**src/rtl/i2s_tx_aud_pkg.sv**
```systemverilog
// i2s_tx_aud_pkg
// Shared types and helpers for the I2S TX audio stream scheduler.
//   AUD_DATA_W / AUD_TID_W / AUD_MAX_CH : beat data width, channel-id width,
//                                         maximum number of sample sources
//   aud_beat_t                          : one output beat (sample + channel id)
//   next_enabled(mask, idx)             : next set index strictly after idx,
//                                         wrapping; returns idx if no other bit set
package i2s_tx_aud_pkg;

  localparam int AUD_DATA_W = 32;
  localparam int AUD_TID_W  = 3;
  localparam int AUD_MAX_CH = 8;

  typedef struct packed {
    logic [AUD_DATA_W-1:0] data;
    logic [AUD_TID_W-1:0]  tid;
  } aud_beat_t;

  // The 3-bit add wraps modulo AUD_MAX_CH on its own. Callers pad unused
  // channels with zeros, so wrapping over 8 equals wrapping over NUM_CH.
  function automatic logic [AUD_TID_W-1:0] next_enabled(
    input logic [AUD_MAX_CH-1:0] mask,
    input logic [AUD_TID_W-1:0]  idx
  );
    logic [AUD_TID_W-1:0] res;
    logic [AUD_TID_W-1:0] cand;
    res = idx;
    for (int k = AUD_MAX_CH - 1; k >= 1; k--) begin
      cand = idx + AUD_TID_W'(k);
      if (mask[cand]) res = cand;
    end
    return res;
  endfunction

endpackage

```
**src/rtl/i2s_tx_rr_pick.sv**
```systemverilog
// i2s_tx_rr_pick
// Combinational search for the first set bit of mask at or after start,
// wrapping modulo N.
//   mask  : candidate bits
//   start : search origin (must be < N)
//   idx   : index of first set bit found (0 when none)
//   found : at least one bit of mask is set
module i2s_tx_rr_pick #(
  parameter int N     = 8,
  parameter int IDX_W = 3
) (
  input  logic [N-1:0]     mask,
  input  logic [IDX_W-1:0] start,
  output logic [IDX_W-1:0] idx,
  output logic             found
);

  int c;

  // Walk from the farthest offset down to offset 0 so that the nearest
  // set bit is the last one assigned and therefore wins.
  always_comb begin
    idx   = '0;
    found = 1'b0;
    c     = 0;
    for (int k = N - 1; k >= 0; k--) begin
      c = int'(start) + k;
      if (c >= N) c = c - N;
      if (mask[c]) begin
        idx   = IDX_W'(c);
        found = 1'b1;
      end
    end
  end

endmodule

```
**src/rtl/i2s_tx_aud_stream_sched.sv**
```systemverilog
// i2s_tx_aud_stream_sched
// Merges up to NUM_CH per-channel sample streams onto one registered
// AXI-Stream audio port, in strict channel order or round-robin.
//   s_axis_aud_aclk / s_axis_aud_aresetn : clock, async active-low reset
//   req_tvalid / req_tdata / req_tready  : per-channel sample sources
//   ch_enable                            : quasi-static channel enable mask
//   ordered_mode                         : 1 = strict sequence, 0 = round-robin
//   s_axis_aud_tdata/tid/tvalid/tready   : merged output stream
//   frame_done                           : pulse after the highest enabled
//                                          channel's beat is accepted
module i2s_tx_aud_stream_sched
  import i2s_tx_aud_pkg::*;
#(
  parameter int NUM_CH = 8,
  parameter int DATA_W = 32
) (
  input  logic                     s_axis_aud_aclk,
  input  logic                     s_axis_aud_aresetn,
  input  logic [NUM_CH-1:0]        req_tvalid,
  input  logic [NUM_CH*DATA_W-1:0] req_tdata,
  output logic [NUM_CH-1:0]        req_tready,
  input  logic [NUM_CH-1:0]        ch_enable,
  input  logic                     ordered_mode,
  output logic [DATA_W-1:0]        s_axis_aud_tdata,
  output logic [2:0]               s_axis_aud_tid,
  output logic                     s_axis_aud_tvalid,
  input  logic                     s_axis_aud_tready,
  output logic                     frame_done
);

  localparam logic [AUD_TID_W-1:0] LAST_IDX = AUD_TID_W'(NUM_CH - 1);

  aud_beat_t              beat_q, beat_d;
  logic                   tvalid_q, tvalid_d;
  logic                   frame_done_q, frame_done_d;
  logic [AUD_TID_W-1:0]   ptr_q, ptr_d;
  logic                   run_q;

  logic [NUM_CH-1:0]      elig;
  logic                   load;
  logic [AUD_TID_W-1:0]   rr_idx, en_idx, win_idx, hi_idx;
  logic                   rr_found, en_found, win_ok, grant_ok;
  logic [AUD_MAX_CH-1:0]  en_pad;
  logic [DATA_W-1:0]      win_data;

  assign elig = req_tvalid & ch_enable;
  assign load = !tvalid_q || s_axis_aud_tready;

  // Round-robin winner search over eligible channels.
  i2s_tx_rr_pick #(.N(NUM_CH), .IDX_W(AUD_TID_W)) u_pick_elig (
    .mask  (elig),
    .start (ptr_q),
    .idx   (rr_idx),
    .found (rr_found)
  );

  // Ordered-mode pointer skip over disabled channels.
  i2s_tx_rr_pick #(.N(NUM_CH), .IDX_W(AUD_TID_W)) u_pick_en (
    .mask  (ch_enable),
    .start (ptr_q),
    .idx   (en_idx),
    .found (en_found)
  );

  // Winner selection, grant and pointer update. run_q holds off grants for
  // the first edge after reset release.
  always_comb begin
    en_pad             = '0;
    en_pad[NUM_CH-1:0] = ch_enable;
    win_ok             = 1'b0;
    win_idx            = ptr_q;
    ptr_d              = ptr_q;
    if (ordered_mode) begin
      if (en_found) begin
        if (!ch_enable[ptr_q]) begin
          ptr_d = en_idx;
        end else if (elig[ptr_q]) begin
          win_ok  = 1'b1;
          win_idx = ptr_q;
        end
      end
    end else if (rr_found) begin
      win_ok  = 1'b1;
      win_idx = rr_idx;
    end
    grant_ok = load && win_ok && run_q;
    if (grant_ok) begin
      if (ordered_mode) ptr_d = next_enabled(en_pad, win_idx);
      else              ptr_d = (win_idx == LAST_IDX) ? '0 : win_idx + 1'b1;
    end
  end

  // Ready fan-out and data mux, kept free of any dependence on req_tdata
  // for the ready path.
  always_comb begin
    req_tready = '0;
    win_data   = '0;
    hi_idx     = '0;
    for (int c = 0; c < NUM_CH; c++) begin
      req_tready[c] = grant_ok && (win_idx == AUD_TID_W'(c));
      if (win_idx == AUD_TID_W'(c)) win_data = req_tdata[c*DATA_W +: DATA_W];
      if (ch_enable[c]) hi_idx = AUD_TID_W'(c);
    end
  end

  // Output register: reload whenever empty or being accepted; hold otherwise.
  always_comb begin
    tvalid_d = tvalid_q;
    beat_d   = beat_q;
    if (load) begin
      if (grant_ok) begin
        tvalid_d    = 1'b1;
        beat_d.data = win_data;
        beat_d.tid  = win_idx;
      end else begin
        tvalid_d = 1'b0;
      end
    end
    frame_done_d = tvalid_q && s_axis_aud_tready && (|ch_enable) && (beat_q.tid == hi_idx);
  end

  always_ff @(posedge s_axis_aud_aclk or negedge s_axis_aud_aresetn) begin
    if (!s_axis_aud_aresetn) begin
      tvalid_q     <= 1'b0;
      beat_q       <= '0;
      frame_done_q <= 1'b0;
      ptr_q        <= '0;
      run_q        <= 1'b0;
    end else begin
      tvalid_q     <= tvalid_d;
      beat_q       <= beat_d;
      frame_done_q <= frame_done_d;
      ptr_q        <= ptr_d;
      run_q        <= 1'b1;
    end
  end

  assign s_axis_aud_tvalid = tvalid_q;
  assign s_axis_aud_tdata  = beat_q.data;
  assign s_axis_aud_tid    = beat_q.tid;
  assign frame_done        = frame_done_q;

endmodule

```
**config.mk**
```make
export PLATFORM = ihp-sg13g2
export DESIGN_NAME = i2s_tx_aud_stream_sched
export DESIGN_NICKNAME = d
export VERILOG_FILES = /design/src/rtl/i2s_tx_aud_pkg.sv /design/src/rtl/i2s_tx_rr_pick.sv /design/src/rtl/i2s_tx_aud_stream_sched.sv
export SDC_FILE = /design/constraint.sdc
export NUM_CORES = 1
export LEC_CHECK = 0
export BUFFER_PORTS_ARGS = -buffer_cell sg13g2_buf_1
export CORE_MARGIN = 17
export CORE_UTILIZATION = 56
export DETAILED_ROUTE_END_ITERATION = 6
export HOLD_SLACK_MARGIN = 0.1
export PLACE_DENSITY_LB_ADDON = 0.2
export SYNTH_ARGS = -nofsm -noshare
export SYNTH_HDL_FRONTEND = slang
export SYNTH_HIERARCHICAL = 1
export SYNTH_SLANG_ARGS = --single-unit
```
**constraint.sdc**
```tcl
create_clock -name s_axis_aud_aclk -period 8.57 [get_ports s_axis_aud_aclk]
set_input_delay 1.714 -clock s_axis_aud_aclk [delete_from_list [all_inputs] [get_ports s_axis_aud_aclk]]
set_output_delay 1.714 -clock s_axis_aud_aclk [all_outputs]
set_load 0.01 [all_outputs]
```
-- After elaboration in Yosys (flattened, before gate mapping)
Cells that the tools add are included.
- register bits after elaboration: 41
- input bits: 276
- output and inout bits: 45
- logic and storage cells: 225
- add/sub/neg operators: 22
- $lt $le $gt $ge: 24
- eq/ne operators: 9
- multiplexer cells: 142
- bitwise logic cells: 1
- reduce and logical (&&, ||, !) cells: 21
- operator list (kind ; count):
    two-way mux 32 bit ; 16
    < comparator 32 x 5 -> 1 bit, second input constant ; 8
    greater-or-equal comparator 32 x 5 -> 1 bit, second input constant ; 7
    subtractor 32 x 5 -> 32 bit, second input constant ; 7
    two-way mux 3 bit ; 37
    binary-select mux 1 bit (select 3 bit) ; 25
    two-way mux 1 bit ; 64
    < comparator 3 x 4 -> 1 bit, second input constant ; 8
    adder 3 x 3 -> 4 bit, second input constant ; 4
    logical AND 1 bit ; 13
    adder 3 bit, second input constant ; 4
    equality test 3 bit, second input constant ; 4
    adder 3 x 2 -> 4 bit, second input constant ; 2
    bitwise AND 8 bit ; 1
    OR reduction 8 bit ; 1
    adder 3 x 2 -> 3 bit, second input constant ; 2
    equality test 3 x 2 -> 1 bit, second input constant ; 2
    subtractor 3 x 4 -> 5 bit, second input constant ; 1
    adder 3 x 1 -> 4 bit, second input constant ; 1
    greater-or-equal comparator 3 x 4 -> 1 bit, second input constant ; 1
    nonzero test 2 bit ; 2
    adder 3 x 1 -> 3 bit, second input constant ; 1
    equality test 3 x 1 -> 1 bit, second input constant ; 1
    equality test 3 bit ; 1
    other kinds (6) ; 6

-- Logic depth before layout (Yosys ltp)
Gate-level depths: netlist of the first run.
- depth in word-level cells: 28
- depth in mapped cells: 20
- mapped depth without buffers: 16

-- Hierarchy
The synthesis of the first run kept the hierarchy.
- by module, submodules not included (module ; times used ; cells each ; area an instance (sq um) ; sequential area each (sq um)):
    i2s_tx_aud_stream_sched ; 1 ; 503 ; 7645.6 ; 2008.5
    i2s_tx_rr_pick ; 2 ; 141 ; 1979.2 ; 0.0

-- Worst setup path before layout of the first run
No wires, ideal clock.
- path type: input to output
- start: input port ch_enable[7]
- end: output port req_tready[6]
- arrival: 3774 ps
- required time: 6856 ps
- path slack: 3082 ps
- stages: 17
- buffers on the path: 7
- cells stage by stage: buf_2 and2_1 buf_2 mux4_1 mux2_2 or3_1 nor4_1 nand2b_1 nor2b_2 buf_8 mux2_1 buf_8 buf_8 nor2_1 buf_1 buf_1 nor2b_1
- longest elaborated chain between the ends: 17
- elaborated cells on any way between the ends: 88
- those cells by class: eq/ne: 1; mux: 83; bitwise: 1; reduce/logical: 3
- RTL lines (item ; line ; text):
    start, declared ; i2s_tx_aud_stream_sched.sv:22 ; input logic [NUM_CH-1:0] ch_enable,
    bitwise AND 8 bit (*) ; i2s_tx_aud_stream_sched.sv:46 ; assign elig = req_tvalid & ch_enable;
    named net elig[7] ; i2s_tx_aud_stream_sched.sv:39 ; logic [NUM_CH-1:0] elig;
    binary-select mux 1 bit (select 3 bit) ; i2s_tx_rr_pick.sv:29 ; if (mask[c]) begin
    two-way mux 1 bit (implied by the code) (2 in series) ; i2s_tx_rr_pick.sv:29 ;
    two-way mux 1 bit (7 in series) ; i2s_tx_rr_pick.sv:29 ;
    two-way mux 1 bit (*) ; i2s_tx_rr_pick.sv:29 ;
    named net rr_found ; i2s_tx_aud_stream_sched.sv:42 ; logic rr_found, en_found, win_ok, grant_ok;
    branches (longest 4 deep; another with two-way mux 3 bit) ; - ;
    logical AND 1 bit (*) ; i2s_tx_aud_stream_sched.sv:100 ; req_tready[c] = grant_ok && (win_idx == AUD_TID_W'(c));
    end, declared ; i2s_tx_aud_stream_sched.sv:21 ; output logic [NUM_CH-1:0] req_tready,
Mark *: on every way through the listed nets, which the timed path passes. The select of a mux whose other input is x is not followed.

-- Worst setup path in the final report of the first run
- start: input port ch_enable[6]
- end: output port req_tready[6]
- elaborated cells on any way between the ends: 88
- those cells by class: eq/ne: 1; mux: 83; bitwise: 1; reduce/logical: 3
- RTL lines (item ; line ; text):
    bitwise AND 8 bit (*) ; i2s_tx_aud_stream_sched.sv:46 ;
    named net elig[6] ; i2s_tx_aud_stream_sched.sv:39 ;
    binary-select mux 1 bit (select 3 bit) ; i2s_tx_rr_pick.sv:29 ;
    two-way mux 1 bit (implied by the code) (2 in series) ; i2s_tx_rr_pick.sv:29 ;
    two-way mux 3 bit (7 in series) ; i2s_tx_rr_pick.sv:29 ;
    two-way mux 3 bit (*) ; i2s_tx_rr_pick.sv:29 ;
    named net rr_idx[1] ; i2s_tx_aud_stream_sched.sv:41 ; logic [AUD_TID_W-1:0] rr_idx, en_idx, win_idx, hi_idx;
    two-way mux 3 bit (*) ; i2s_tx_aud_stream_sched.sv:82 ; end else if (rr_found) begin
    two-way mux 3 bit (*) ; i2s_tx_aud_stream_sched.sv:73 ; if (ordered_mode) begin
    equality test 3 bit (*) ; i2s_tx_aud_stream_sched.sv:100 ;
    logical AND 1 bit (*) ; i2s_tx_aud_stream_sched.sv:100 ;
Mark *: on every way through the listed nets, which the timed path passes. The rest lies on a longest branch. The select of a mux whose other input is x is not followed.

==> run summary, run 1 <==
## Clock tree
• 0 — post-CTS setup buffers
• built — clock tree from TritonCTS
• 0 — number of gates given a new drive strength after cts
• buf_8 — Root Buffer
• 0.17 ns — Worst-Skew Late Latency
• 2 — buffer levels on the longest clock path
• 9 — TritonCTS Buffers
• 41 — TritonCTS sink count
• 0 — hold_buf cts
• 3 — maximum level of the CTS H-tree
• 0.03 ns — post-CTS clock slew at the launch and capture registers of the worst setup and hold paths

## Setup path
• 6.86 ns — Critical Path RT
• 8 — Max Fanout on Critical Path
• output pin — element type at the critical path end
• input pin to output pin — worst setup path class
• input pin — launching element type of the critical path
• 4.26 ns — arrival time of the worst setup path

## Timing
• 0.00430 ns — worst setup skew after layout
• 0.567 ns — Slew @ Worst Pin
• no — setup repair after global routing missed its margin
• 5.97 ns — minimum clock period after layout
• 0 — final number of hold-violating endpoints
• 77.4% — slew margin rel.
• 167 MHz — Max Clock Freq
• 69.7% — fin crit share
• 0 ns — setup TNS
• 0 — max-fanout violation count
• 0 — count of final setup violators
• 0 — final slew viol count

## Finish
• 13700 um^2 — summed area of non-filler cells in the final layout
• 2010 um^2 — sequential cell area
• 1053 — Filler Cell Count
• 18.1% — growth of design area from synthesis to finish
• buf_1 — most common cell after layout, fill and taps aside
• 68.3% — fraction of the core area covered by cells at the end of the flow
• 8150 um^2 — multi-input combinational cell area
• 2.27% — fraction of final layout cells sized beyond drive strength 1
• 1416 — final-stage net count
• buf_1, mux2_1, a22oi_1, o21ai_1 — commonest cells after routing, fill and taps aside
• 0 — Antenna Cells
• 1145 — number of cells in the finished layout apart from fillers

## Detailed routing
• 0 — Remaining DRCs
• 31.0 um — average routed wire per standard cell
• 7671 — via count
• 17.1 mm — DR WL Metal3
• 5 — iteration count of the initial detailed-routing pass
• 6.70 — Vias/cell
• 35.5 mm — final routed wirelength across all metal layers
• 1.65 mm — Routed Metal4 length
• 16.7 mm — Metal2 layer wirelength in the final routing
• 0 — Antenna Nets Post-Route
• 580 — number of design-rule violations left by the first detailed-router iteration

## Placement
• 30.4 mm — Post-DP HPWL
• 320 — Port Buffer Count
• 1129 — instance count after placement with tap cells included
• 0.690 — gp weighted congestion
• 13500 um^2 — placed standard-cell area

## Logic synthesis
• 41 — flop and latch count out of synthesis
• 17.3% — post-synthesis sequential area ratio
• mux2_1, dfrbpq_1, a22oi_1 — leading cell types by total area after synthesis
• 5 — warning count from the yosys run
• 1061 — Synth Net Count
• mux2_1 — cell type with the highest aggregate area in the netlist
• 14.8 um^2 — mean area per synthesized cell
• 11600 um^2 — synthesized area
• 39 — post-synthesis cell type count
• 18.8% — fraction of synthesized cell area taken by the top area cell type
• dfrbpq_1 — Synth Flop Type
• 785 — Post-Synthesis Cells

## Global routing
• 7764 — number of global-route vias before repair
• 0 — total overflow reported by the global router
• 14.6% — overall fraction of global-route tracks in use
• 52.8 mm — first-pass GRT wire length
• 9 — pin count of the biggest net entering global routing
• 0 — antenna violations before repair

## Floorplanning
• 0 — Tap Cells
• 178 um — die width
• 20100 um^2 — area of the core
• 321 — IO Pins
• 37 — Std-Cell Rows
• 178 um — height of the chip
• 57.8% — starting utilization of the core area
• 31700 um^2 — DIE AREA

## Run
• 0 — # Max-Cap Violations

## Status
• finished clean — outcome

## Worst hold path
• flop to flop — class of the most critical hold timing path

-- critical path, stage by stage --
cell	delay, ns
buf_1	0.12
and2_1	0.14
buf_1	0.16
mux4_1	0.25
mux2_2	0.19
or3_1	0.17
o21ai_1	0.10
a21oi_1	0.05
a221oi_1	0.50
nand3_1	0.21
and2_1	0.12
nor2_1	0.26
nor2b_1	0.17
buf_1	0.11
-- logic make-up (layout without fill, tap and decap cells) --
kind of cell    count (synthesis)  after routing  share of synthesized area, %
xor+xnor                       10             10                          1.25
buf+inv                       114            474                          12.4
simple gates                  216            216                          16.9
flops                          41             41                          17.3
compound gates                246            246                          22.3
other cells                     1              1                        0.0625
mux                           157            157                          29.8
-- synth_stat cells, types with 6 or more instances --
cell      instances
mux2_1          120
a22oi_1         119
o21ai_1          54
dfrbpq_1         41
nor2_1           41
a21oi_1          38
nand2_1          38
buf_2            33
mux4_1           30
inv_1            28
a21o_1           27
buf_1            21
nand3_1          20
nand2b_1         18
nand4_1          17
nor2b_1          16
and2_1           14
buf_8            14
nor3_1           13
buf_16            8
or3_1             8
a221oi_1          7
buf_4             7
mux2_2            7
or2_1             7
and3_1            6
xor2_1            6
-- state kept, by name (all words and copies together) (netlist names) --
| signal | flops |
|---|---|
| s_axis_aud_tdata | 32 |
| ptr_q | 3 |
| s_axis_aud_tid | 3 |
| frame_done | 1 |
| run_q | 1 |
| s_axis_aud_tvalid | 1 |
-- metrics by stage --
step	setup WS [ns]	hold slack, ns
floorplan	3.08	0.269
global placement	2.82	0.300
detailed placement	2.68	0.299
CTS	2.65	0.309
global route	2.38	0.317
finish	2.60	0.303
-- cell type report --
cell class                      count  area share (%)
Multi-Input combinational cell    629            59.4
Timing Repair Buffer              427            22.6
Sequential cell                    41            14.6
Clock buffer                        9            1.55
Inverter                           31            1.43
Clock inverter                      7           0.278
Tie cell                            1          0.0529
-- metal layers --
| layer | vias to the layer above | GRT usage (%) | share of wire, % |
|---|---|---|---|
| Metal1 | 3735 | - | - |
| Metal2 | 3643 | 33.7 | 47 |
| Metal4 | 2 | 0.327 | 4.7 |
| Metal3 | 291 | 25.1 | 48 |
| Metal5 | - | 0 | 0.028 |
-- path summary, 6_finish.rpt --
kind / start / slack [ns] / to / cells past startpoint
worst max-delay path: ch_enable[6] / 2.60 / req_tready[6] / 14
worst min-delay path: run_q$_DFF_PN0_ / 0.30 / s_axis_aud_tvalid$_DFFE_PN0P_ / 2
worst max register to register: ptr_q[1]$_DFFE_PN0P_ / 4.86 / s_axis_aud_tdata[10]$_DFFE_PN0P_ / 17
worst min register to register: run_q$_DFF_PN0_ / 0.30 / s_axis_aud_tvalid$_DFFE_PN0P_ / 2
max in group asynchronous: s_axis_aud_aresetn / 6.28 / s_axis_aud_tdata[7]$_DFFE_PN0P_ / 3
min in group asynchronous: s_axis_aud_aresetn / 1.82 / s_axis_aud_tid[0]$_DFFE_PN0P_ / 1
Power of run 1 is not shown: default switching activity piles up to over one toggle a cycle in this logic, so the estimate is an artifact.
==> run 2, diff against run 1 <==
Settings changed: CORE_UTILIZATION 56 to 52.
Clock period 8.57 ns to 5.83 ns, I/O delays scaled along.
==> run summary, run 2 (synthesized netlist as in run 1, its figures left out) <==
## Status
• finished clean — outcome

## Clock tree
• 2 — buffer levels on the longest clock path, unchanged
• 0 — number of gates given a new drive strength after cts, unchanged
• 9 — TritonCTS Buffers, unchanged
• 0.17 ns — Worst-Skew Late Latency, about the same
• 41 — TritonCTS sink count, unchanged
• buf_8 — Root Buffer
• 0 — post-CTS setup buffers, unchanged
• 0.03 ns — post-CTS clock slew at the launch and capture registers of the worst setup and hold paths, about the same
• 0 — hold_buf cts, unchanged
• built — clock tree from TritonCTS
• 3 — maximum level of the CTS H-tree, unchanged

## Floorplanning
• 52.9% — starting utilization of the core area, -4.9 points
• 321 — IO Pins, unchanged
• 183 um — die width, +3.1%
• 183 um — height of the chip, +3.1%
• 33600 um^2 — DIE AREA, +6.2%
• 39 — Std-Cell Rows, +5.4%
• 0 — Tap Cells, unchanged
• 21900 um^2 — area of the core, +9.3%

## Setup path
• 3.61 ns — arrival time of the worst setup path, -0.65 ns
• 4.66 ns — Critical Path RT, -2.20 ns
• input pin to output pin — worst setup path class
• output pin — element type at the critical path end
• input pin — launching element type of the critical path
• 8 — Max Fanout on Critical Path, unchanged

## Global routing
• 53.2 mm — first-pass GRT wire length, +0.80%
• 0 — total overflow reported by the global router, unchanged
• 0 — antenna violations before repair, unchanged
• 13.8% — overall fraction of global-route tracks in use, -0.81 points
• 7971 — number of global-route vias before repair, +2.7%
• 9 — pin count of the biggest net entering global routing, unchanged

## Timing
• no — setup repair after global routing missed its margin
• 0 — final slew viol count, unchanged
• 0.505 ns — Slew @ Worst Pin, -0.0620 ns
• 0 ns — setup TNS, unchanged
• 81.8% — fin crit share
• 0.00542 ns — worst setup skew after layout, +0.00112 ns
• 4.77 ns — minimum clock period after layout
• 210 MHz — Max Clock Freq
• 79.9% — slew margin rel., +2.5 points
• 0 — max-fanout violation count, unchanged
• 0 — count of final setup violators, unchanged
• 0 — final number of hold-violating endpoints, unchanged

## Finish
• buf_1 — most common cell after layout, fill and taps aside
• buf_1, mux2_1, a22oi_1, o21ai_1 — commonest cells after routing, fill and taps aside
• 32 — max FFs per register, unchanged
• 2010 um^2 — sequential cell area, unchanged
• 1417 — final-stage net count, +0.071%
• 0 — Antenna Cells, unchanged
• 18.2% — growth of design area from synthesis to finish, about the same
• 1246 — Filler Cell Count, +18%
• 8150 um^2 — multi-input combinational cell area, unchanged
• 2.27% — fraction of final layout cells sized beyond drive strength 1, about the same

## Detailed routing
• 0 — Antenna Nets Post-Route, unchanged
• 5 — iteration count of the initial detailed-routing pass, unchanged
• 0 — Remaining DRCs, unchanged
• 35.6 mm — final routed wirelength across all metal layers, +0.39%
• 1.73 mm — Routed Metal4 length, +4.5%
• 7674 — via count, +0.039%
• 6.70 — Vias/cell, about the same
• 630 — number of design-rule violations left by the first detailed-router iteration, +8.6%
• 31.1 um — average routed wire per standard cell, +0.31%
• 17.3 mm — DR WL Metal3, +0.81%
• Metal5 — top layer in use
• 16.5 mm — Metal2 layer wirelength in the final routing, -0.85%

## Worst hold path
• flop to flop — class of the most critical hold timing path

## Placement
• 30.7 mm — Post-DP HPWL, +0.98%
• 320 — Port Buffer Count, unchanged
• 0.685 — gp weighted congestion, -0.83%

## Run
• 0 — # Max-Cap Violations, unchanged

[run 2: final timing paths]
check | from | end | slack (ns) | cells past startpoint
max in group asynchronous | s_axis_aud_aresetn | s_axis_aud_tdata[18]$_DFFE_PN0P_ | 4.00 | 3
worst max-delay path | ch_enable[4] | req_tready[6] | 1.06 | 14
worst min register to register | s_axis_aud_tdata[5]$_DFFE_PN0P_ | s_axis_aud_tdata[5]$_DFFE_PN0P_ | 0.31 | 1
worst max register to register | ptr_q[1]$_DFFE_PN0P_ | s_axis_aud_tdata[14]$_DFFE_PN0P_ | 1.80 | 19
min in group asynchronous | s_axis_aud_aresetn | s_axis_aud_tdata[28]$_DFFE_PN0P_ | 1.30 | 1
worst min-delay path | s_axis_aud_tdata[5]$_DFFE_PN0P_ | s_axis_aud_tdata[5]$_DFFE_PN0P_ | 0.31 | 1
[run 2: final cells by class]
class / count / area share (%)
clock buffer: 9 / 1.55
sequential: 41 / 14.6
tie: 1 / 0.0529
multi-input combinational: 629 / 59.4
clock inverter: 7 / 0.278
inverter: 31 / 1.43
timing repair buffer: 428 / 22.6
[run 2: worst max-delay path, stage by stage]
cell,delay [ns]
buf_1,0.12
and2_1,0.16
buf_1,0.16
mux4_1,0.25
mux2_2,0.17
or3_1,0.18
o21ai_1,0.11
a21oi_1,0.05
a221oi_1,0.45
nand3_1,0.19
and2_1,0.13
nor2_1,0.22
nor2b_1,0.16
buf_1,0.10
[run 2: per-layer routing]
| metal | vias up | GRT usage [%] |
|---|---|---|
| Metal1 | 3750 | - |
| Metal2 | 3610 | 31.9 |
| Metal3 | 302 | 23.7 |
| Metal4 | 12 | 0.241 |
| Metal5 | - | 0.0314 |
[run 2: stage by stage]
stage / cell area [um^2] / setup WS (ns) / utilization [%] / std cells / hold WS (ns)
2_1_floorplan: 11600 / 1.44 / - / 785 / 0.269
3_3_place_gp: 13500 / 1.18 / 61.4 / 1130 / 0.298
3_5_place_dp: 13500 / 1.12 / 61.4 / 1130 / 0.301
4_1_cts: 13700 / 1.10 / 62.5 / 1146 / 0.310
5_1_grt: 13700 / 0.826 / 62.5 / 1146 / 0.321
6_report: 13700 / 1.06 / 62.5 / 1146 / 0.306
Power of run 2 is left out for the same reason.
